===== src/rtl/shop_cmd_seq.sv =====
// Scripted command sequencer for shop_v: replays admin login, add seller Us1 and delete Us1,
// and checks each settled response against the expected prompt.
module shop_cmd_seq #(
    parameter int unsigned I_A_NUM_ASCII_CHARS = 7,
    parameter int unsigned O_A_NUM_ASCII_CHARS = 9,
    parameter int unsigned I_U_NUM_BITS        = 4,
    parameter int unsigned SETUP_CYCLES        = 1,
    parameter int unsigned RESP_WAIT           = 4,
    parameter int unsigned STEP_GAP            = 1
) (
    input  logic                             i_clk,
    input  logic                             i_reset,
    input  logic                             i_start,
    input  logic [O_A_NUM_ASCII_CHARS*8-1:0] i_shop_a,
    output logic                             o_rdy,
    output logic [I_U_NUM_BITS-1:0]          o_u,
    output logic [I_A_NUM_ASCII_CHARS*8-1:0] o_a,
    output logic                             o_busy,
    output logic                             o_done,
    output logic                             o_pass,
    output logic [3:0]                       o_fail_step,
    output logic [3:0]                       o_step
);

    localparam int unsigned CmdW = I_A_NUM_ASCII_CHARS * 8;
    localparam int unsigned RspW = O_A_NUM_ASCII_CHARS * 8;
    localparam int unsigned CntW = 16;

    localparam logic [CntW-1:0] SetupLoad = CntW'(SETUP_CYCLES - 1);
    localparam logic [CntW-1:0] WaitLoad  = CntW'(RESP_WAIT - 1);
    localparam logic [CntW-1:0] GapLoad   = CntW'(STEP_GAP - 1);

    localparam logic [3:0] LastStep = 4'd8;
    localparam logic [3:0] NoFail   = 4'hF;

    typedef enum logic [2:0] {
        StIdle,
        StSetup,
        StStrobe,
        StWait,
        StCheck,
        StGap,
        StDone
    } state_e;

    // Command words are right-aligned with zero high bytes, as a string-literal assignment gives.
    function automatic logic [CmdW-1:0] cmd_word(input logic [3:0] step);
        logic [CmdW-1:0] w;
        w = '0;
        case (step)
            4'd0:    w = CmdW'("Login");
            4'd1:    w = CmdW'("Adm");
            4'd2:    w = CmdW'("123");
            4'd3:    w = CmdW'("AddUsr");
            4'd4:    w = CmdW'("Us1");
            4'd5:    w = CmdW'("Ps1");
            4'd6:    w = CmdW'("SELLER");
            4'd7:    w = CmdW'("DelUsr");
            4'd8:    w = CmdW'("Us1");
            default: w = '0;
        endcase
        return w;
    endfunction

    function automatic logic [RspW-1:0] rsp_word(input logic [3:0] step);
        logic [RspW-1:0] w;
        w = '0;
        case (step)
            4'd0:    w = RspW'("Username?");
            4'd1:    w = RspW'("Password?");
            4'd2:    w = RspW'("Cmd?");
            4'd3:    w = RspW'("Username?");
            4'd4:    w = RspW'("Password?");
            4'd5:    w = RspW'("Perms?");
            4'd6:    w = RspW'("Cmd?");
            4'd7:    w = RspW'("Username?");
            4'd8:    w = RspW'("Cmd?");
            default: w = '0;
        endcase
        return w;
    endfunction

    state_e          state_q, state_d;
    logic [CntW-1:0] cnt_q, cnt_d;
    logic [3:0]      step_q, step_d;
    logic [CmdW-1:0] cmd_q, cmd_d;
    logic            pass_q, pass_d;
    logic [3:0]      fail_q, fail_d;

    always_ff @(posedge i_clk) begin
        if (i_reset) begin
            state_q <= StIdle;
            cnt_q   <= '0;
            step_q  <= 4'd0;
            cmd_q   <= '0;
            pass_q  <= 1'b0;
            fail_q  <= NoFail;
        end else begin
            state_q <= state_d;
            cnt_q   <= cnt_d;
            step_q  <= step_d;
            cmd_q   <= cmd_d;
            pass_q  <= pass_d;
            fail_q  <= fail_d;
        end
    end

    always_comb begin
        state_d = state_q;
        cnt_d   = cnt_q;
        step_d  = step_q;
        cmd_d   = cmd_q;
        pass_d  = pass_q;
        fail_d  = fail_q;

        case (state_q)
            StIdle, StDone: begin
                // Start is only honoured here; a restart from DONE clears the previous verdict.
                if (i_start) begin
                    state_d = StSetup;
                    cnt_d   = SetupLoad;
                    step_d  = 4'd0;
                    cmd_d   = cmd_word(4'd0);
                    pass_d  = 1'b0;
                    fail_d  = NoFail;
                end
            end
            StSetup: begin
                if (cnt_q == '0) begin
                    state_d = StStrobe;
                end else begin
                    cnt_d = cnt_q - 1'b1;
                end
            end
            StStrobe: begin
                state_d = StWait;
                cnt_d   = WaitLoad;
            end
            StWait: begin
                if (cnt_q == '0) begin
                    state_d = StCheck;
                end else begin
                    cnt_d = cnt_q - 1'b1;
                end
            end
            StCheck: begin
                if (i_shop_a != rsp_word(step_q)) begin
                    state_d = StDone;
                    pass_d  = 1'b0;
                    fail_d  = step_q;
                end else if (step_q == LastStep) begin
                    state_d = StDone;
                    pass_d  = 1'b1;
                    fail_d  = NoFail;
                end else begin
                    state_d = StGap;
                    cnt_d   = GapLoad;
                end
            end
            StGap: begin
                if (cnt_q == '0) begin
                    state_d = StSetup;
                    cnt_d   = SetupLoad;
                    step_d  = step_q + 4'd1;
                    cmd_d   = cmd_word(step_q + 4'd1);
                end else begin
                    cnt_d = cnt_q - 1'b1;
                end
            end
            default: state_d = StIdle;
        endcase
    end

    // Reset gates the strobe combinationally so shop_v never sees a command during reset.
    assign o_rdy       = (state_q == StStrobe) && !i_reset;
    assign o_u         = '0;
    assign o_a         = cmd_q;
    assign o_busy      = (state_q != StIdle) && (state_q != StDone);
    assign o_done      = (state_q == StDone);
    assign o_pass      = pass_q;
    assign o_fail_step = fail_q;
    assign o_step      = step_q;

endmodule


===== config.mk =====
export PLATFORM = ihp-sg13g2
export DESIGN_NAME = shop_cmd_seq
export DESIGN_NICKNAME = d
export VERILOG_FILES = /design/src/rtl/shop_cmd_seq.sv
export SDC_FILE = /design/constraint.sdc
export NUM_CORES = 1
export LEC_CHECK = 0
export BUFFER_PORTS_ARGS = -buffer_cell sg13g2_buf_2
export CORE_MARGIN = 25
export CORE_UTILIZATION = 53
export CTS_CLUSTER_SIZE = 7
export DETAILED_ROUTE_END_ITERATION = 7
export PLACE_DENSITY = 0.87
export SYNTH_ARGS = -nofsm -noshare
export SYNTH_HDL_FRONTEND = slang
export SYNTH_SLANG_ARGS = --single-unit

===== constraint.sdc =====
create_clock -name i_clk -period 2.52 [get_ports i_clk]
set_clock_uncertainty 0.2 [all_clocks]
set_input_delay 0.504 -clock i_clk [delete_from_list [all_inputs] [get_ports i_clk]]
set_output_delay 0.504 -clock i_clk [all_outputs]
set_load 0.03 [all_outputs]

# ---- Yosys cells after proc, flatten, opt, wreduce, memory -nomap -nowiden
# Memory sizes are Yosys's and may differ from the RTL's. A register that Yosys moved wholly into a read port is not among the register bits.
# Index checks and enable logic that the tools add are counted.
# Widths: inputs -> output; s select.
dict set report word_totals {
  register_bits 84
  mem_bits_ro 1440
  in_bits 75
  output_inout_bits 72
  elab_cells 72
  n_memories 2
}
# memory words word_bits rd rd_clocked_by_memory_dff wr line_no
set memory_table {}
lappend memory_table {{(no name shown)} 16 53 1 1 0 68} ;# case (step)
lappend memory_table {{(no name shown)} 16 37 1 0 0 50} ;# case (step)
dict set report op_classes {
  add_sub_neg 2
  n_eq_ne 17
  muxes 30
  n_reduce_logical 15
}
# cell n
set ops {}
lappend ops {{$mux 56} 2}
lappend ops {{$pmux 56 s2} 1}
lappend ops {{$mux 16} 5}
lappend ops {{$pmux 16 s5} 1}
lappend ops {{$mux 72} 1}
lappend ops {{$ne 72x72->1} 1}
lappend ops {{$mux 4} 7}
lappend ops {{$pmux 3 s6} 1}
lappend ops {{$logic_not 16->1} 1}
lappend ops {{$pmux 4 s2} 2}
lappend ops {{$sub 16x1->16 const B} 1}
lappend ops {{$ne 2x2->1 const B} 7}
lappend ops {{$mux 3} 4}
lappend ops {{$eq 3x3->1 const B} 3}
lappend ops {{$eq 3x2->1 const B} 2}
lappend ops {{$ne 3x3->1 const B} 2}
lappend ops {{$reduce_and 3->1} 2}
lappend ops {{$reduce_and 5->1} 1}
lappend ops {{$reduce_bool 5->1} 1}
lappend ops {{$add 4x1->4 const B} 1}
lappend ops {{$eq 4x4->1 const B} 1}
lappend ops {{$mux 2} 2}
lappend ops {{$reduce_and 4->1} 1}
lappend ops {{$reduce_bool 2->1} 2}
lappend ops {{other kinds (8)} 12}

# ---- Longest topological paths before layout
dict set report logic_depth {
  ltp_word 6
  depth_mapped 12
  ltp_nobuf 8
}

# ---- Worst setup path after synthesis
# OpenSTA, ideal clock, no wires.
dict set report synth_timing {
  path_type {input to register}
  start {input port i_shop_a[58]}
  end {register state_q[0]}
  setup_time_ns 0.117
  t_arrival_ns 1.553
  required_ns 2.203
  path_slack_ns 0.649
  cell_stages 8
  cell_sequence {nor4_1 nand4_1 a221oi_1 and4_1 a21oi_1 nor3_2 buf_2 and2_1}
}
dict set report synth_between {
  elab_chain_len 3
}
# item line_no
set synth_lines {}
lappend synth_lines {{start, declared} 14} ;# input logic [O_A_NUM_ASCII_CHARS*8-1:0] i_shop_a,
lappend synth_lines {{$ne 72x72->1} 147} ;# if (i_shop_a != rsp_word(step_q)) begin
lappend synth_lines {{$mux 2} 147}
lappend synth_lines {{$pmux 3 s6} 116} ;# case (state_q)
lappend synth_lines {{end signal, assigned} 92} ;# state_q <= StIdle;
lappend synth_lines {{end signal, assigned} 99} ;# state_q <= state_d;
lappend synth_lines {{end, declared} 83} ;# state_e state_q, state_d;
# No other way between the ends.
# A chain may end at the register's enable or synchronous reset.

==> summary.md <==
The run gives 0 as the residual antenna-violating net count after detailed routing. The flow ran to the end, but the final reports show violations. The congestion estimate from routability-driven global placement came to 0.629.

Area of combinational cells with multiple inputs: 0.00343 mm^2. In the post-synthesis netlist, the cell with the most instances is sg13g2_dfrbpq_1. The largest area contributor in the netlist was sg13g2_dfrbpq_1. Clock latency on the worst-skew pair, taken at its later pin, is 0.33 ns. The number of DRC violations after detailed routing was 0. Critical path endpoint category: a register.

The sink of the worst hold path is o_a[40]. Once placement finished, the instance area stood at 0.00857 mm^2. In the synthesized netlist the dominant register cell turns out to be sg13g2_dfrbpq_1.

The tools report the max-fanout violation count as 1. Hold violation count in the final report: 0. The tightest min-delay check is of the reg -> reg type.

Pin placement for this block handled 147 I/O pins. TritonCTS built the clock tree. Setup violations remaining at the end of the flow were counted as 0. After detailed routing, the Metal4 layer carries 562 um of wire. The final reports fail on max-fanout violations. The via density per instance came out at 5.74.

The static power due to leakage is 0.308 uW. The first global-routing pass estimated 27.0 mm of wire. Cells with a size suffix above 1 make up 22.9% of the layout.

The logs give 1 for the total of warnings raised by yosys and 8.53% for the aggregate global-route resource usage. With fillers left out, the area of the finished cells amounts to 0.00897 mm^2. For the worst setup path, the data arrival time is 2.11 ns. For the maximum operating frequency, the log shows 476 MHz. In the final layout, flip-flops and latches occupy 0.00304 mm^2.

The design received a total of 0 well taps at floorplan. After synthesis, the largest area contributor takes up 42.3% of total cell area. The number of different library cells used by synthesis comes to 39.

Entering global routing, the biggest net connects 17 pins. The peak supply drop was 4.35 mV. In this run the critical register-to-register path is launched from cnt_q[0]. Detailed-route via count: 3944.

For this design, the sink count on the clock tree is 62. For the final layout net count, the log shows 762. Post-CTS repair changed the size of 0 cells. The clock edge transition at the registers on the reported setup and hold paths was 0.03 ns; the x dimension of the die was 166 um.

The power density relative to cell area was 427 mW/mm^2. After floorplanning, the core was divided into 30 placement rows. In this run the worst path has a maximum fanout of 6. Yosys attributes the largest share of cell area to sg13g2_dfrbpq_1, sg13g2_a21oi_1, sg13g2_buf_1. At the pin with the least slew margin, the transition time is 0.322 ns.

The floorplan step defined a die boundary enclosing 0.0277 mm^2. Headroom to the max-slew limit came out at 87.1%. The commonest cells after synthesis are sg13g2_dfrbpq_1, sg13g2_buf_1, sg13g2_a21oi_1, sg13g2_nor3_1, sg13g2_nor2_1.

The clock period minus final worst setup slack was 2.10 ns; the vertical die dimension was 166 um. Setup repair after global routing left no endpoint under its margin. The number of inserted filler cells in the final layout is 649, and the floorplan core area is 0.0131 mm^2.

In this run the register-to-register setup slack is 0.42 ns. The data required time of the critical path was 2.53 ns; the post-synthesis instance area was 0.00719 mm^2. After synthesis, flip-flops and latches occupy 42.3% of the total area.

The via count of the first global-routing pass is 3932, and the count of final max-slew check failures is 0. The post-route Metal2 wirelength is 8.66 mm, and the final antenna diode count is 0. Dividing the detail-routed wire length by the instance count gives 25.7 um. For the iteration-0 DRC count of the detailed router, the log shows 353.

The area growth from synthesis to layout is 24.9%. Starting utilization of the core area: 54.8%. The average instance in the mapped netlist occupies 14.5 um^2. After routing, the total negative slack on setup checks comes to 0 ns. The count of buffers added on input and output ports is 123. Logic depth of the worst register-to-register path: 8.

CTS placed an instance of sg13g2_buf_4 at the clock tree root. The highest metal layer with signal wires is Metal5. Once detailed placement completed, the half-perimeter wirelength came to 14.9 mm. In this run the deepest clock path goes through 2 buffers. The tools report the initial antenna violation count as 0. For this design, the CTS-stage hold fixing added 0 buffers. The post-CTS repair timing setup buffer count is 0. CTS built an H-tree with a depth of 4. The worst hold path begins at o_a[40]. The cell depth of the worst hold path is 2, and the synthesized netlist cell count is 496.

The final cycle utilization of the critical path is 83.5%, and the detailed-routed wire length on Metal3 is 8.37 mm. Across the run, the number of max-cap violations was 0. The first detailed-routing pass took 5 iterations. The critical path is of the reg -> reg type. The total overflow left after global routing is 0.

Counting flops and latches in the post-synthesis netlist gives 62. TritonCTS created 17 clock buffers. STA classifies the critical path startpoint as a register. Wires add up to 17.6 mm.
==> worst max-delay path, stage by stage (launching register included) <==
cell and delay, ns:
sg13g2_dfrbpq_1 0.20, sg13g2_or4_1 0.32, sg13g2_nor4_2 0.27, sg13g2_nand3_1 0.19
sg13g2_a221oi_1 0.30, sg13g2_or3_1 0.24, sg13g2_inv_4 0.07, sg13g2_a21oi_2 0.07
sg13g2_nor2b_2 0.12
==> final cells by class <==
class / instances / share of cell area (%)
multi-input cells: 343 / 38.2
flip-flops and latches: 62 / 33.8
repair buffers: 160 / 15.4
tie cells: 85 / 6.87
clock buffers: 17 / 4.37
inverters: 18 / 1.17
clock inverters: 2 / 0.121
==> metrics by stage <==
step | worst slack (ns) | std cells | power, uW | hold slack (ns) | utilization, %
after detailed placement | 0.195 | 668 | 3070 | 0.0812 | 65.3
final | 0.417 | 687 | 3840 | 0.0948 | 68.4
after floorplan | 0.649 | 579 | 2730 | 0.0493 | -
after CTS | 0.454 | 687 | 3840 | 0.0903 | 68.4
after global routing | 0.300 | 687 | 4070 | 0.109 | 68.4
after global placement | 0.254 | 668 | 3020 | 0.0672 | 65.3
==> power by group <==
part / switching [uW] / total (uW) / internal, uW
clock network: 273 / 752 / 480
logic: 936 / 1410 / 478
registers: 90.4 / 1670 / 1580
total: 1300 / 3840 / 2540
==> worst max path at each step <==
stage                            start        end  cells after the start
after floorplan                i_reset      o_rdy                      4
after global placement    i_shop_a[15]   cnt_q[8]                      9
after detailed placement  i_shop_a[15]  cnt_q[12]                      9
after CTS                     cnt_q[0]   register                      8
after global routing          cnt_q[0]   register                      8
final                         cnt_q[0]   register                      8
==> cell families after synthesis <==
logic type      Yosys count  synth area share [%]
compound gates          100                  14.2
simple gates            230                  30.7
flops                    62                  42.3
other cells               2                 0.202
xor+xnor                  9                  1.82
buf+inv                  89                  9.85
mux                       4                  1.01
==> layout by cell type, fill, tap and decap left out, types with 7 or more instances in the layout <==
cell / count
sg13g2_o21ai_1: 23
sg13g2_nor2_1: 39
sg13g2_nand4_1: 8
sg13g2_nand3_1: 18
sg13g2_nand2b_1: 12
sg13g2_a21oi_1: 53
sg13g2_buf_8: 16
sg13g2_inv_1: 18
sg13g2_buf_2: 124
sg13g2_tielo: 23
sg13g2_tiehi: 62
sg13g2_dfrbpq_1: 62
sg13g2_and2_1: 15
sg13g2_and4_1: 8
sg13g2_buf_1: 36
sg13g2_nor3_1: 40
sg13g2_or3_1: 7
sg13g2_nand2_1: 32
sg13g2_nor4_1: 16
sg13g2_a221oi_1: 14
==> metal layers <==
layer / vias up / global-route usage (%)
Metal1: 2061 / -
Metal2: 1777 / 20.9
Metal3: 102 / 14.0
Metal4: 4 / 0
Metal5: - / 0
Note: power is estimated with default switching activity, not from simulation.
